**config.mk**
```make
export PLATFORM = ihp-sg13g2
export DESIGN_NAME = sarray_rd_arb
export DESIGN_NICKNAME = d
export VERILOG_FILES = /design/src/rtl/sarray_rd_arb.sv
export SDC_FILE = /design/constraint.sdc
export NUM_CORES = 1
export LEC_CHECK = 0
export BUFFER_PORTS_ARGS = -buffer_cell sg13g2_buf_2
export CORE_AREA = 25 25 312 315
export CTS_CLUSTER_SIZE = 5
export DETAILED_ROUTE_END_ITERATION = 10
export DIE_AREA = 0 0 337 340
export GPL_TIMING_DRIVEN = 0
export HOLD_SLACK_MARGIN = 0.1
export MAX_ROUTING_LAYER = Metal4
export SKIP_CTS_REPAIR_TIMING = 1
export SLEW_MARGIN = 20
export SYNTH_ARGS = -nofsm -noshare
export SYNTH_HDL_FRONTEND = slang
export SYNTH_SLANG_ARGS = --single-unit
```
**constraint.sdc**
```tcl
create_clock -name clk -period 3.79 [get_ports clk]
set_input_delay 0.9475 -clock clk [delete_from_list [all_inputs] [get_ports clk]]
set_output_delay 0.9475 -clock clk [all_outputs]
set_load 0.01 [all_outputs]
```
**src/rtl/sarray_rd_arb.sv**
```systemverilog
// Read-channel arbiter: two requesters share one AR/R port. Grants are sticky
// round-robin bursts; an in-order owner-tag FIFO steers each R beat back.
module sarray_rd_arb #(
    parameter int ADDR_WIDTH = 64,
    parameter int DATA_WIDTH = 256,
    parameter int OST_DEPTH  = 8,
    parameter int BURST_MAX  = 16,
    localparam int CW        = $clog2(OST_DEPTH) + 1
) (
    input  logic                  clk,
    input  logic                  rst,
    input  logic                  req0_ar_valid_i,
    input  logic                  req1_ar_valid_i,
    output logic                  req0_ar_ready_o,
    output logic                  req1_ar_ready_o,
    input  logic [ADDR_WIDTH-1:0] req0_ar_addr_i,
    input  logic [ADDR_WIDTH-1:0] req1_ar_addr_i,
    output logic                  req0_r_valid_o,
    output logic                  req1_r_valid_o,
    input  logic                  req0_r_ready_i,
    input  logic                  req1_r_ready_i,
    output logic [DATA_WIDTH-1:0] req0_r_data_o,
    output logic [DATA_WIDTH-1:0] req1_r_data_o,
    output logic                  mem_ar_valid_o,
    input  logic                  mem_ar_ready_i,
    output logic [ADDR_WIDTH-1:0] mem_ar_addr_o,
    input  logic                  mem_r_valid_i,
    output logic                  mem_r_ready_o,
    input  logic [DATA_WIDTH-1:0] mem_r_data_i,
    output logic [CW-1:0]         ost_cnt_o,
    output logic                  idle_o,
    output logic                  err_o
);
    localparam int PW = $clog2(OST_DEPTH);
    localparam int RW = $clog2(BURST_MAX + 1);
    localparam logic [RW-1:0] RUN_MAX = RW'(BURST_MAX);
    localparam logic [CW-1:0] DEPTH   = CW'(OST_DEPTH);

    logic [1:0]           ar_vld;
    logic                 last_r;
    logic [RW-1:0]        run_cnt_r;
    logic [OST_DEPTH-1:0] tag_r;
    logic [PW-1:0]        wr_ptr_r, rd_ptr_r;
    logic [CW-1:0]        cnt_r;
    logic                 err_r;
    logic                 sel, sel_vld;
    logic                 full, empty, head;
    logic                 ar_hs, r_hs;

    assign ar_vld = {req1_ar_valid_i, req0_ar_valid_i};

    // Stay with the current owner until its run is exhausted, then yield if the other waits.
    always_comb begin
        sel     = last_r;
        sel_vld = 1'b0;
        if (ar_vld[last_r] && (run_cnt_r < RUN_MAX)) begin
            sel     = last_r;
            sel_vld = 1'b1;
        end else if (ar_vld[~last_r]) begin
            sel     = ~last_r;
            sel_vld = 1'b1;
        end else if (ar_vld[last_r]) begin
            sel     = last_r;
            sel_vld = 1'b1;
        end
    end

    assign full  = (cnt_r == DEPTH);
    assign empty = (cnt_r == '0);
    assign head  = tag_r[rd_ptr_r];

    assign mem_ar_valid_o  = sel_vld & ~full;
    assign mem_ar_addr_o   = sel ? req1_ar_addr_i : req0_ar_addr_i;
    assign req0_ar_ready_o = mem_ar_ready_i & ~full & sel_vld & ~sel & req0_ar_valid_i;
    assign req1_ar_ready_o = mem_ar_ready_i & ~full & sel_vld &  sel & req1_ar_valid_i;
    assign ar_hs           = mem_ar_valid_o & mem_ar_ready_i;

    assign req0_r_valid_o = mem_r_valid_i & ~empty & ~head;
    assign req1_r_valid_o = mem_r_valid_i & ~empty &  head;
    assign mem_r_ready_o  = ~empty & (head ? req1_r_ready_i : req0_r_ready_i);
    assign r_hs           = mem_r_valid_i & mem_r_ready_o;
    assign req0_r_data_o  = mem_r_data_i;
    assign req1_r_data_o  = mem_r_data_i;

    assign ost_cnt_o = cnt_r;
    assign idle_o    = empty & ~|ar_vld;
    assign err_o     = err_r;

    always_ff @(posedge clk or posedge rst) begin
        if (rst) begin
            last_r    <= 1'b1;
            run_cnt_r <= RUN_MAX;
        end else if (ar_hs) begin
            if (sel == last_r) begin
                run_cnt_r <= (run_cnt_r == RUN_MAX) ? RW'(1) : run_cnt_r + RW'(1);
            end else begin
                last_r    <= sel;
                run_cnt_r <= RW'(1);
            end
        end
    end

    // Owner tags; a push into an empty FIFO reaches the head only on the next cycle.
    always_ff @(posedge clk or posedge rst) begin
        if (rst) begin
            tag_r    <= '0;
            wr_ptr_r <= '0;
            rd_ptr_r <= '0;
            cnt_r    <= '0;
            err_r    <= 1'b0;
        end else begin
            if (ar_hs) begin
                tag_r[wr_ptr_r] <= sel;
                wr_ptr_r        <= wr_ptr_r + PW'(1);
            end
            if (r_hs) rd_ptr_r <= rd_ptr_r + PW'(1);
            case ({ar_hs, r_hs})
                2'b10:   cnt_r <= cnt_r + CW'(1);
                2'b01:   cnt_r <= cnt_r - CW'(1);
                default: cnt_r <= cnt_r;
            endcase
            if (mem_r_valid_i && empty) err_r <= 1'b1;
        end
    end
endmodule

```
==> Yosys cells after proc, flatten, opt, wreduce, memory -nomap -nowiden <==
Cells that the tools add are included.
{ "op_classes": {"add_sub_neg": 5, "n_lt_le_gt_ge": 6, "n_eq_ne": 5, "muxes": 19, "n_bitwise": 20, "n_reduce_logical": 8} }
{ "op_table": {"columns": ["cell", "n"], "rows": [
  ["$mux 64", 1],
  ["$and 1x1->1", 14],
  ["$mux 1", 12],
  ["$mux 5", 2],
  ["$bwmux 8", 1],
  ["$lt 3x4->1 const B", 2],
  ["$pmux 4 s2", 1],
  ["$add 3x1->3 const B", 2],
  ["$not 1->1", 6],
  ["$add 5x1->5 const B", 1],
  ["$eq 5x5->1 const B", 1],
  ["$lt 5x5->1 const B", 1],
  ["$add 4x1->4 const B", 1],
  ["$eq 4x4->1 const B", 1],
  ["$logic_not 4->1", 1],
  ["$lt 1x2->1 const B", 2],
  ["$sub 4x1->4 const B", 1],
  ["$bmux 1 s3", 1],
  ["$demux 1 s3", 1],
  ["$ge 3x1->1 const B", 1],
  ["$logic_and 1x1->1", 3],
  ["$eq 2x1->1 const B", 1],
  ["$eq 2x2->1 const B", 1],
  ["$reduce_and 2->1", 1],
  ["other kinds (4)", 4]
]} }
{ "totals": {"register_bits": 25, "inputBits": 392, "out_inout_bits": 588, "elab_cells": 70} }

==> Depth between registers and ports, before layout <==
Gate-level depths: netlist of the first run.
{ "depth": {"ltp_word": 9, "ltp_mapped": 7, "ltp_nobuf": 5} }

==> Least setup slack after synthesis of the first run <==
Ideal clock, no wire load.
{ "synth_path": {"path_kind": "input -> output", "start": "input port req1_ar_valid_i", "end": "output port mem_ar_addr_o[0]", "t_arrival_ps": 1669, "setup_slack_ps": 1173, "stages": 6, "n_path_buf": 2, "path_cell_list": "o21ai_1 -> and2_1 -> a21oi_1 -> buf_1 -> buf_1 -> mux2_1"} }
{ "synth_via": {"elab_chain_cells": 5, "word_cells_on_any_way": 8} }
{ "synth_rtl": {"columns": ["element", "line_no", "source"], "rows": [
  ["start: declaration", "13", "input logic req1_ar_valid_i,"],
  ["$mux 1, on equally long branches (2 in series)", "59, 56", null],
  ["$mux 1 or $logic_and 1x1->1 (tied branches)", "59, 56", null],
  ["$mux 1 *", "56", "if (ar_vld[last_r] && (run_cnt_r < RUN_MAX)) begin"],
  ["$mux 64 *", "73", "assign mem_ar_addr_o = sel ? req1_ar_addr_i : req0_ar_addr_i;"],
  ["end: declaration", "26", "output logic [ADDR_WIDTH-1:0] mem_ar_addr_o,"]
]} }
Mark *: on every way between the ends. The rest lies on a longest branch, timed or not. The select of a mux whose other input is x is not followed.

==> Worst setup path in the final report of the first run <==
{ "layout_path": {"start": "input port req1_ar_valid_i", "end": "output port mem_ar_addr_o[52]"} }
The elaborated chain is that of the path after synthesis.

==> flow_results.org, run 1 <==
** Timing
- Worst slew margin relative to its limit :: 85.4%
- Setup repair after global routing left no endpoint under its margin.
- Final Hold Violating Endpoints :: 0
- Number of pins exceeding their max-slew limit in the final report :: 0
- Transition time at the pin with the least slew margin :: 0.367 ns
- Final worst path period share :: 89.9%
- Number of max-fanout violations in the final report :: 0
- For this run, the top clock speed supported by timing is 293 MHz.
- The smallest clock period supported by the final layout is computed as 3.41 ns.
- Setup violations remaining at the end of the flow were counted as 0.
- Largest clock skew in the final design :: 0.00204 ns
- After routing, the total negative slack on setup checks comes to 0 ns.
- Worst hold slack across all endpoints :: 0.280 ns

** Die
- X dimension of the die :: 337 um
- Starting density of the core :: 9.09%
- Number of core rows :: 76
- Taps Inserted :: 0
- Measured along the y axis, the die boundary spans 340 um.
- DIE AREA :: 0.115 sq mm
- During I/O placement, the number of pins put on the boundary was 980.
- After floorplanning, the core was sized to cover 0.0823 sq mm.

** Layout
- Leaving out fill and tap cells, the most frequent cells in the layout are sg13g2_buf_2 (725), sg13g2_buf_1 (536), sg13g2_mux2_1 (79).
- NumNets Final :: 1869
- Relative to the synthesized area, the layout overhead comes to 92.7%.
- Fraction of final layout cells with drive strength greater than 1 :: 49.7%
- Leading cell type in the layout, fill and taps excluded :: sg13g2_buf_2
- The finished cells cover 0.0144 sq mm.
- Footprint of the multi-input gates :: 0.00241 sq mm
- Fill cell count :: 6169
- For this run, the share of the core covered by cells in the final layout is 17.5%.
- Storage cell area :: 0.00122 sq mm

** Clock tree
- The longest clock path from root to sink contains 2 buffers.
- Root cell of the clock tree :: sg13g2_buf_16
- Clock slew at reported path FFs :: 0.02 ns
- Counting every sink on the clock net gives 25.
- At the later pin of the worst-skew pair, clock insertion delay measures 0.13 ns.
- Count of H-tree levels built during CTS :: 2
- Clock tree from TritonCTS :: built
- The number of clock buffers added by TritonCTS is 5.

** Logic synthesis
- Number of cells produced by synthesis :: 732
- Cell area after technology mapping :: 0.00748 sq mm
- After synthesis, flip-flops and latches occupy 16.4% of the total area.
- After synthesis, the mean cell area works out to 10.2 sq um.
- Net count after synthesis :: 1124
- Post-synth cell types :: 25
- Yosys reg bits :: 25
- For this run, the number of Yosys warnings is 1.

** Global route
- The first global-routing pass estimated 101000 um of wire.
- The number of antenna violations at the first check in global routing came to 5.
- Maximum number of pins on one net before global-route repair :: 9
- In the global route stage, overall resource usage came out at 12.4%.
- For this run the aggregate overflow at the end of global routing stands at 0.
- Number of global-route vias before repair :: 7337

** Worst setup path
- Chain of cells forming the critical path :: buf_2 -> o21ai_1 -> and2_1 -> a21oi_1 -> buf_2 -> buf_1 -> buf_1 -> mux2_1 -> buf_2
- Of all nets on the critical path, the largest fanout is 8.
- Worst Setup End Kind :: output port
- Data on the critical path arrives at its endpoint at 2.46 ns.
- Crit-path slowest cell :: sg13g2_buf_1
- STA puts the critical path data required time at 2.84 ns.
- Buf+Inv Stages, Crit Path :: 5
- The worst setup path is launched from a primary input.
- For this run, the slowest stage of the critical path takes 0.36 ns.
- Broken down by cell family, the worst path's largest delay share belongs to buffers and inverters.
- Startpoint-to-endpoint class of the critical path :: in -> out
- The cell that appears most often on the critical path is sg13g2_buf_2.

** Routing
- Metal4 WL post-DR :: 2570 um
- Metal3 routed WL :: 42700 um
- The first detailed-routing pass took 4 iterations.
- Via-to-Cell Ratio :: 5.01
- Total number of vias :: 7426
- Routed wire length per instance :: 57.6 um
- The detailed router put a total of 40000 um of wire on Metal2.
- DRC violation count after routing :: 0
- Number of nets still failing antenna checks after routing :: 0
- The routed design has 85300 um of wire.
- After the first detailed-routing iteration, the DRC count stood at 635.

** Power and ir drop
- Power density over cell area :: 155 mW/mm^2
- The clock network burns 12.4% of the power.
- Flop pwr share :: 27.5%
- Reported net switching power :: 0.000830 W
- Of the total power, the share spent switching nets is 37.1%.
- Internal power consumption :: 0.00140 W
- VDD sags by at most 3690 uV.
- For this design the static power due to leakage is 4310 nW.
- Combinational logic burns 60.1% of the power.

** Placed design
- The placed instances occupy a cell area of 0.0142 sq mm.
- After legalization and detailed placement, the total HPWL measured 81400 um.
- At the end of routability-driven placement, the weighted congestion stood at 0.940.
- # port buffers :: 723

** Run status
- The run finished with clean final reports.

** Flow run
- Across the run, the number of max-cap violations was 0.

** Worst hold path
- The path class of the tightest hold or removal check is reg -> reg.
metal layers:
layer	vias to the layer above	track usage, %	part of all wire (%)
Metal5	-	-	0
Metal4	0	0.375	3.0
Metal3	277	16.0	50
Metal2	3819	19.8	47
Metal1	3330	-	-
cell usage after synthesis, drive strengths merged:
library cell / number / area, sq um
mux2: 79 / 1430
buf: 525 / 3830
xnor2: 9 / 131
a21oi: 11 / 105
o21ai: 13 / 118
nor4: 4 / 54.4
nor2b: 2 / 18.1
a21o: 4 / 50.8
and2: 3 / 27.2
nor3: 5 / 45.4
xor2: 1 / 14.5
nand2b: 3 / 27.2
nand2: 20 / 145
dfrbpq: 25 / 1220
nand4: 2 / 21.8
mux4: 1 / 38.1
or3: 2 / 25.4
nor2: 11 / 79.8
nand3: 7 / 63.5
a22oi: 1 / 10.8
inv: 4 / 21.8
cells by family after synthesis:
kind of cell,count (synthesis),synth area share (%)
xor+xnor,10,1.94
buf+inv,529,51.4
compound gates,29,3.81
simple gates,59,6.79
flops,25,16.4
mux,80,19.7
flip-flops by register name (all words and copies together) (netlist names):
| name | flops |
|---|---|
| err_o | 1 |
| last_r | 1 |
| ost_cnt_o | 4 |
| rd_ptr_r | 3 |
| run_cnt_r | 5 |
| tag_r | 8 |
| wr_ptr_r | 3 |
worst register-to-register path, stage delays in order (launching register included):
cell and delay (ns):
sg13g2_dfrbpq_1 0.18, sg13g2_buf_4 0.08, sg13g2_buf_1 0.14, sg13g2_nor3_1 0.31
sg13g2_a21o_1 0.27, sg13g2_buf_2 0.12, sg13g2_buf_1 0.18, sg13g2_nor4_1 0.09
sg13g2_nor2_1 0.07, sg13g2_a21oi_1 0.04
per-stage QoR:
stage,std cells,power (W),setup slack [ns]
after floorplan,732,0.00130,1.17
after global placement,1455,0.00193,0.301
after detailed placement,1470,0.00197,0.0617
after CTS,1478,0.00225,0.0593
after global routing,1482,0.00237,0.159
final,1482,0.00224,0.382
power groups by stage:
stage               Combinational [W]  Sequential (W)  Clock, W
detailed placement            0.00136        0.000618         0
CTS                           0.00136        0.000617  0.000278
finish                        0.00134        0.000615  0.000277
global placement              0.00131        0.000615         0
global route                  0.00145        0.000629  0.000287
floorplan                    0.000701        0.000599         0
path summary, 6_finish.rpt:
path | end | slack [ns] | startpoint | cells after the start
min in group asynchronous | tag_r[5]$_DFFE_PP0P_ | 1.15 | rst | 3
setup / recovery | mem_ar_addr_o[52] | 0.38 | req1_ar_valid_i | 9
hold reg to reg | err_o$_DFFE_PP0P_ | 0.28 | err_o$_DFFE_PP0P_ | 1
max in group asynchronous | tag_r[2]$_DFFE_PP0P_ | 2.08 | rst | 5
setup reg to reg | tag_r[2]$_DFFE_PP0P_ | 2.20 | ost_cnt_o[0]$_DFFE_PP0P_ | 9
hold / removal | err_o$_DFFE_PP0P_ | 0.28 | err_o$_DFFE_PP0P_ | 1
area by class of cell:
class | instances | area share (%)
repair buffers | 738 | 46.2
plain buffers | 525 | 26.6
multi-input cells | 178 | 16.7
flip-flops and latches | 25 | 8.49
clock buffers | 5 | 1.57
inverters | 4 | 0.151
diodes | 4 | 0.151
clock inverters | 3 | 0.113
No activity file was read; power rests on OpenSTA's default activity.
==> inputs of run 2 (changes only) <==
- GPL_TIMING_DRIVEN: 0 -> not set
==> run 2 against run 1 <==
  * Sequential power rose by 2%
  * Power shrank 21%
  * Largest cell class is now multi-input gates
  * Largest power group unchanged
  * Via count is 54% lower
  * Maximum frequency up 5.8%
  * Utilization is 10 points lower
==> flow_results.org, run 2 (synthesis gave the netlist of run 1 again) <==
** Run status
- Result of the run :: completed (unchanged)

** Layout
- The area added between synthesis and finish is -19.8% (was 92.7%).
- The largest register by flop count is tag_r (unchanged).
- The flip-flop count of the largest register, all copies and words added is 8 (unchanged).
- The layout filler cell count is 6314 (was 6169).
- Commonest cells after routing, fill and taps aside: sg13g2_buf_2 (215), sg13g2_mux2_1 (79), sg13g2_dfrbpq_1 (25) (was sg13g2_buf_2 (725), sg13g2_buf_1 (536), sg13g2_mux2_1 (79)).
- Leading cell type in the layout, fill and taps excluded :: sg13g2_buf_2 (unchanged)
- Fraction of final layout cells with drive strength greater than 1 :: 49.8% (was 49.7%)
- The number of nets in the layout is 839 (was 1869).

** Die
- The number of primary I/O pins came to 980 (unchanged).
- The area of the die was 0.115 sq mm (unchanged).
- Starting density of the core :: 9.09% (unchanged)
- The number of placement rows is 76 (unchanged).
- The area of the core is 0.0823 sq mm (unchanged).
- The chip width came to 337 um (unchanged).
- The die outline height was 340 um (unchanged).
- The number of tap cells inserted is 0 (unchanged).

** Placed design
- Total half-perimeter wirelength after legalization and detailed placement :: 65200 um (was 81400 um)
- # port buffers :: 211 (was 723)
- The final estimated routing congestion in global placement is 0.934 (was 0.940).
- Post-placement worst setup slack :: 0.434 ns (was 0.0617 ns)

** Worst hold path
- HP Start :: err_o$_DFFE_PP0P_ (unchanged)
- The end point of the most critical hold path was err_o$_DFFE_PP0P_ (unchanged).
- Number of instances on the worst hold path :: 1 (unchanged)
- Hold WC Path Type :: reg -> reg (unchanged)

** Power and ir drop
- Logic gate share of total power :: 48.5% (was 60.1%)
- The leakage power figure is 4780 nW (was 4310 nW).
- The proportion of power drawn by the clock network came to 15.9% (was 12.4%).
- Switching share of power :: 32.8% (was 37.1%)
- Worst ir drop on vdd :: 4730 uV (was 3690 uV)
- The share of power burned in registers was 35.6% (was 27.5%).
- The switching component of the power was 0.000577 W (was 0.000830 W).
- The design internal power is 0.00118 W (was 0.00140 W).
- The total power density per cell area was 293 mW/mm^2 (was 155 mW/mm^2).

** Clock tree
- Clk Latency, worst-skew pair :: 0.14 ns (was 0.13 ns)
- Clock sink total :: 25 (unchanged)
- Root cell of the clock tree :: sg13g2_buf_16 (unchanged)
- Bufs on Longest Clock Path :: 2 (unchanged)
- The number of H-tree branching levels came to 2 (unchanged).
- The clock tree from TritonCTS is built (unchanged).
- Clock slew at reported path FFs :: 0.02 ns (about the same)
- CTS buffer count :: 5 (unchanged)

** Routing
- The detailed router's first-iteration violation count is 223 (was 635).
- The post-detailed-routing wire length is 68000 um (was 85300 um).
- Total number of vias :: 3406 (was 7426)
- Via-to-Cell Ratio :: 7.55 (was 5.01)
- The average wire length per cell after detail routing is 151 um (was 57.6 um).
- Number of nets still failing antenna checks after routing :: 0 (unchanged)
- The length of the first detailed-routing pass in iterations came to 6 (was 4).
- DRC violation count after routing :: 0 (unchanged)

** Timing
- The final count of pins violating max slew came to 0 (unchanged).
- The sum of negative setup slack was 0 ns (unchanged).
- Final Hold Violating Endpoints :: 0 (unchanged)
- Worst slew margin relative to its limit :: 83.9% (was 85.4%)
- The share of the clock period used by the worst path after layout came to 85.0% (was 89.9%).
- The max-fanout violation count is 0 (unchanged).
- Final setup margin :: 0.567 ns (was 0.382 ns)
- The final number of setup-violating endpoints was 0 (unchanged).
- The final critical path time including I/O delays and setup came to 3.22 ns (was 3.41 ns).
- Setup repair after global routing missed its margin: false (unchanged).
- The slew of the pin with the lowest slew margin was 0.405 ns (was 0.367 ns).
- The maximum achievable frequency was 310 MHz (was 293 MHz).
- Largest clock skew in the final design :: 0.00221 ns (was 0.00204 ns)

** Worst setup path
- Number of cells traversed by the worst register-to-register path :: 6 (was 9)
- Critical R2R Capture :: ost_cnt_o[1]$_DFFE_PP0P_ (was tag_r[2]$_DFFE_PP0P_)
- The critical path class is in -> out (unchanged).
- Top cell by count, worst path :: sg13g2_buf_2 (unchanged)
- Largest delay share family, worst path :: buffers and inverters (unchanged)
- The required time reported for the critical path endpoint was 2.84 ns (about the same).
- The beginning of the worst register-to-register path is ost_cnt_o[1]$_DFFE_PP0P_ (was ost_cnt_o[0]$_DFFE_PP0P_).
- The sort of element at the end of the critical path is an output port (unchanged).
- Critical Path Start Type :: primary input (unchanged)
- Crit-path slowest cell :: sg13g2_a21oi_1 (was sg13g2_buf_1)
- Flop2flop setup slack :: 2.33 ns (was 2.20 ns)
- The maximum cell stage delay along the critical path was 0.32 ns (was 0.36 ns).
- Chain of cells forming the critical path :: buf_2 -> o21ai_1 -> and2_1 -> a21oi_1 -> buf_4 -> buf_1 -> mux2_1 -> buf_2 (was buf_2 -> o21ai_1 -> and2_1 -> a21oi_1 -> buf_2 -> buf_1 -> buf_1 -> mux2_1 -> buf_2)
- The maximum net fanout on the critical path was 7 (was 8).
- Buf+Inv Stages, Crit Path :: 4 (was 5)
- The worst endpoint data arrival time is 2.28 ns (was 2.46 ns).

** Global route
- Global-route wire length before repair :: 76200 um (was 101000 um)
- The aggregate global routing overflow is 0 (unchanged).
- Maximum number of pins on one net before global-route repair :: 9 (unchanged)
- The via count of the first global-routing pass is 3627 (was 7337).
- The number of antenna violations at the first check in global routing was 3 (was 5).
- Overall routing resource usage :: 10.0% (was 12.4%)

** Flow run
- The max-capacitance violation count came to 0 (unchanged).
[run 2: worst max-delay path by stage]
stage / slack [ns] / startpoint / to / depth (start not counted)
global placement: 0.42 / req1_ar_valid_i / mem_ar_addr_o[0] / 8
global route: 0.35 / req1_ar_valid_i / mem_ar_addr_o[55] / 8
floorplan: 1.17 / req1_ar_valid_i / mem_ar_addr_o[0] / 6
CTS: 0.42 / req1_ar_valid_i / mem_ar_addr_o[55] / 8
finish: 0.57 / req1_ar_valid_i / mem_ar_addr_o[55] / 8
detailed placement: 0.43 / req1_ar_valid_i / mem_ar_addr_o[55] / 8
[run 2: worst register-to-register path: cells and delay by family (launching register included)]
family	cells	stage delay, ns
AOI/OAI and AO/OA	1	0.28
and+or+nand+nor	2	0.40
muxes	1	0.13
xor gates and xnor gates	1	0.09
DFF	1	0.24
buffers and inverters	1	0.20
[run 2: area by class of cell]
cell class	count	area, sq um	share of cell area, %
diodes	3	16.3	0.272
flip-flops and latches	25	1220	20.4
clock buffers	5	227	3.78
inverters	4	21.8	0.363
clock inverters	3	16.3	0.272
multi-input cells	178	2410	40.1
repair buffers	233	2090	34.8
[run 2: metrics by stage]
stage | hold slack [ns] | instances | util [%] | total power (W) | area [sq um]
floorplan | 0.263 | 732 | - | 0.00130 | 7480
global placement | 0.274 | 440 | 6.98 | 0.00147 | 5740
detailed placement | 0.276 | 440 | 6.98 | 0.00149 | 5740
CTS | 0.283 | 448 | 7.27 | 0.00178 | 5990
global route | 0.299 | 450 | 7.29 | 0.00186 | 6000
finish | 0.283 | 451 | 7.29 | 0.00176 | 6000
[run 2: power by group through the flow]
stage | combinational (W) | sequential (W) | clock [W]
floorplan | 0.000701 | 0.000599 | 0
detailed placement | 0.000863 | 0.000628 | 0
global route | 0.000931 | 0.000639 | 0.000288
global placement | 0.000844 | 0.000622 | 0
finish | 0.000852 | 0.000626 | 0.000280
CTS | 0.000871 | 0.000626 | 0.000280
[run 2: layer usage]
| layer | GRT usage [%] | wire (um) | vias to the layer above |
|---|---|---|---|
| Metal1 | - | - | 1269 |
| Metal5 | - | 0 | - |
| Metal2 | 14.8 | 30400 | 1889 |
| Metal3 | 13.0 | 34300 | 248 |
| Metal4 | 1.52 | 3260 | 0 |
==> inputs of run 3 (changes only) <==
- CORE_AREA: 25 25 312 315 -> 25 25 313 316
- CTS_BUF_LIST: not set -> sg13g2_buf_8
- DIE_AREA: 0 0 337 340 -> 0 0 338 341
- clock period: 3.79 -> 3.3 ns (I/O delays scaled with it)
==> run 3 against run 2 <==
  * Hold slack better by 0.012 ns
  * Global-route usage is 1.0 points higher
  * Final area is 1.6% lower
  * Clock-buffer cell count stayed put
  * Register-to-register slack worse by 0.52 ns
  * Highest routed layer unchanged
  * Non-clock buffer count is 1 lower
  * Largest power group unchanged
==> flow_results.org, run 3 (synthesis gave the netlist of run 1 again) <==
** Die
- Placeable core region :: 0.0826 sq mm (was 0.0823 sq mm)
- X dimension of the die :: 338 um (was 337 um)
- The number of placement rows is 76 (unchanged).
- The number of tap cells inserted came to 0 (unchanged).
- DIE AREA :: 0.115 sq mm (about the same)
- The effective utilization at floorplan came to 9.06% (was 9.09%).
- Die Ht :: 341 um (was 340 um)
- The number of primary I/O pins is 980 (unchanged).

** Power and ir drop
- The sum of internal, switching and leakage power was 0.00192 W (was 0.00176 W).
- The proportion of power drawn by the clock network was 10.2% (was 15.9%).
- Internal power consumption :: 0.00125 W (was 0.00118 W)
- Logic gate share of total power :: 52.0% (was 48.5%)
- The switching share of power is 34.4% (was 32.8%).
- Power density over cell area :: 325 mW/mm^2 (was 293 mW/mm^2)
- Cell leakage power :: 4810 nW (was 4780 nW)
- Flop pwr share :: 37.8% (was 35.6%)
- The switching component of the power was 0.000661 W (was 0.000577 W).
- The maximum vdd ir drop is 3150 uV (was 4730 uV).

** Clock tree
- The clock latency at the later pin of the worst-skew pair was 0.14 ns (about the same).
- The buffer levels on the longest clock path is 2 (unchanged).
- The number of H-tree branching levels is 2 (unchanged).
- The clock tree from TritonCTS is built (unchanged).
- CTS buffer count :: 5 (unchanged)
- Clock sink total :: 25 (unchanged)
- Root cell of the clock tree :: sg13g2_buf_8 (was sg13g2_buf_16)
- The clock transition at the register clock pins on the worst setup and hold paths after CTS is 0.03 ns (was 0.02 ns).

** Worst setup path
- Number of cells traversed by the worst register-to-register path :: 6 (unchanged)
- Critical path required time :: 2.47 ns (was 2.84 ns)
- Arrival @ worst endpoint :: 1.98 ns (was 2.28 ns)
- Worst Setup End Kind :: output port (unchanged)
- Critical Path Start Type :: primary input (unchanged)
- The critical path class is in -> out (unchanged).
- The maximum net fanout on the critical path was 8 (was 7).

** Routing
- The number of remaining DRC errors is 0 (unchanged).
- The length of the first detailed-routing pass in iterations is 6 (unchanged).
- The post-detailed-routing wire length came to 75700 um (was 68000 um).
- Number of nets still failing antenna checks after routing :: 0 (unchanged)
- Routed wire length per instance :: 169 um (was 151 um)
- The total via count in the routed design was 3437 (was 3406).
- Initial DRC Count :: 199 (was 223)
- Via-to-Cell Ratio :: 7.67 (was 7.55)

** Global route
- Global route overflow :: 0 (unchanged)
- The number of antenna violations at the first check in global routing was 1 (was 3).
- The global-route wire length before repair is 83600 um (was 76200 um).
- The total track usage is 11.0% (was 10.0%).
- Maximum number of pins on one net before global-route repair :: 9 (unchanged)
- The via count of the first global-routing pass is 3630 (was 3627).

** Placed design
- Placer's final routability congestion estimate :: 0.948 (was 0.934)
- # port buffers :: 211 (unchanged)
- Instance count after placement with tap cells included :: 439 (was 440)
- The placed wire-length estimate after detailed placement came to 73100 um (was 65200 um).

** Flow run
- The max-capacitance violation count was 0 (unchanged).

** Layout
- The number of standard cells in the final layout excluding fillers is 448 (was 451).
- Register with the highest flop count :: tag_r (unchanged)
- The area added between synthesis and finish came to -21.0% (was -19.8%).
- Max FFs per register :: 8 (unchanged)
- The commonest non-fill, non-tap cell in the layout is sg13g2_buf_2 (unchanged).
- The layout cell share with drive strength beyond 1 is 49.7% (was 49.8%).
- The layout filler cell count is 6348 (was 6314).
- Commonest cells after routing, fill and taps aside :: sg13g2_buf_2 (211), sg13g2_mux2_1 (79), sg13g2_dfrbpq_1 (25) (was sg13g2_buf_2 (215), sg13g2_mux2_1 (79), sg13g2_dfrbpq_1 (25))
- NumNets Final :: 838 (was 839)

** Run status
- Result of the run :: completed (unchanged)

** Timing
- The maximum clock skew at final layout is 0.00218 ns (was 0.00221 ns).
- Number of pins exceeding their max-slew limit in the final report :: 0 (unchanged)
- Worst slew margin relative to its limit :: 87.0% (was 83.9%)
- The number of hold-slack violations in the final timing report was 0 (unchanged).
- Setup repair after global routing missed its margin: false (unchanged).
- After layout, the worst path uses 84.9% of the clock period.
- After layout, the minimum clock period comes to 2.80 ns.
- Final total negative setup slack :: 0 ns (unchanged)
- The max-fanout violation count was 0 (unchanged).
- Derived from the worst setup path, the maximum achievable clock frequency is 357 MHz.
- Final setup violation count :: 0 (unchanged)
- Transition time at the pin with the least slew margin :: 0.326 ns (was 0.405 ns)

** Worst hold path
- The kind of path behind the tightest hold check is reg -> reg (unchanged).
- Number of instances on the worst hold path :: 2 (was 1)
[run 3: cell count changes in the layout (fill, tap and decap cells not counted), sizes merged]
| cell | previous run | this run |
|---|---|---|
| antennanp | 3 | 1 |
| buf | 238 | 237 |
[run 3: path summary, 6_finish.rpt]
check / startpoint / end / slack (ns)
worst min register to register: tag_r[5]$_DFFE_PP0P_ / tag_r[5]$_DFFE_PP0P_ / 0.29
worst max-delay path: req0_ar_valid_i / mem_ar_addr_o[0] / 0.50
min in group asynchronous: rst / rd_ptr_r[0]$_DFFE_PP0P_ / 0.98
worst min-delay path: tag_r[5]$_DFFE_PP0P_ / tag_r[5]$_DFFE_PP0P_ / 0.29
worst max register to register: ost_cnt_o[2]$_DFFE_PP0P_ / run_cnt_r[3]$_DFFE_PP0P_ / 1.81
max in group asynchronous: rst / ost_cnt_o[2]$_DFFE_PP0P_ / 1.77
[run 3: cell type report]
type                       count  area [sq um]  share of cell area [%]
multi-input combinational    178          2410                    40.8
inverter                       4          21.8                   0.368
clock buffer                   5           118                    2.00
timing repair buffer         232          2110                    35.8
sequential                    25          1220                    20.7
antenna                        1          5.44                  0.0921
clock inverter                 3          16.3                   0.276
[run 3: power by group through the flow]
stage	clock network [W]	registers [W]	logic [W]
6_report	0.000195	0.000727	0.000998
5_1_grt	0.000205	0.000741	0.00108
4_1_cts	0.000191	0.000724	0.00102
3_5_place_dp	0	0.000727	0.00101
3_3_place_gp	0	0.000717	0.000981
2_1_floorplan	0	0.000688	0.000805
[run 3: worst max-delay path, stage by stage]
cell and delay, ns:
sg13g2_buf_2 0.08, sg13g2_nand2_1 0.04, sg13g2_nand2_1 0.08, sg13g2_a21oi_1 0.12
sg13g2_buf_8 0.12, sg13g2_buf_1 0.13, sg13g2_buf_1 0.24, sg13g2_mux2_1 0.23
sg13g2_buf_2 0.10
[run 3: metrics by stage]
| stage | setup slack (ns) | hold WS (ns) | util (%) | cell area, sq um |
|---|---|---|---|---|
| 5_1_grt | 0.388 | 0.301 | 7.15 | 5910 |
| 2_1_floorplan | 0.928 | 0.263 | - | 7480 |
| 4_1_cts | 0.491 | 0.294 | 7.15 | 5900 |
| 6_report | 0.497 | 0.295 | 7.15 | 5910 |
| 3_3_place_gp | 0.522 | 0.273 | 6.99 | 5770 |
| 3_5_place_dp | 0.495 | 0.286 | 6.99 | 5770 |
[run 3: metal layers]
metal	vias up	wire length (um)	track usage [%]	part of all wire, %
Metal5	-	0	-	0
Metal4	0	3010	1.29	4.0
Metal3	186	37000	14.0	49
Metal2	1985	35700	17.1	47
Metal1	1266	-	-	-
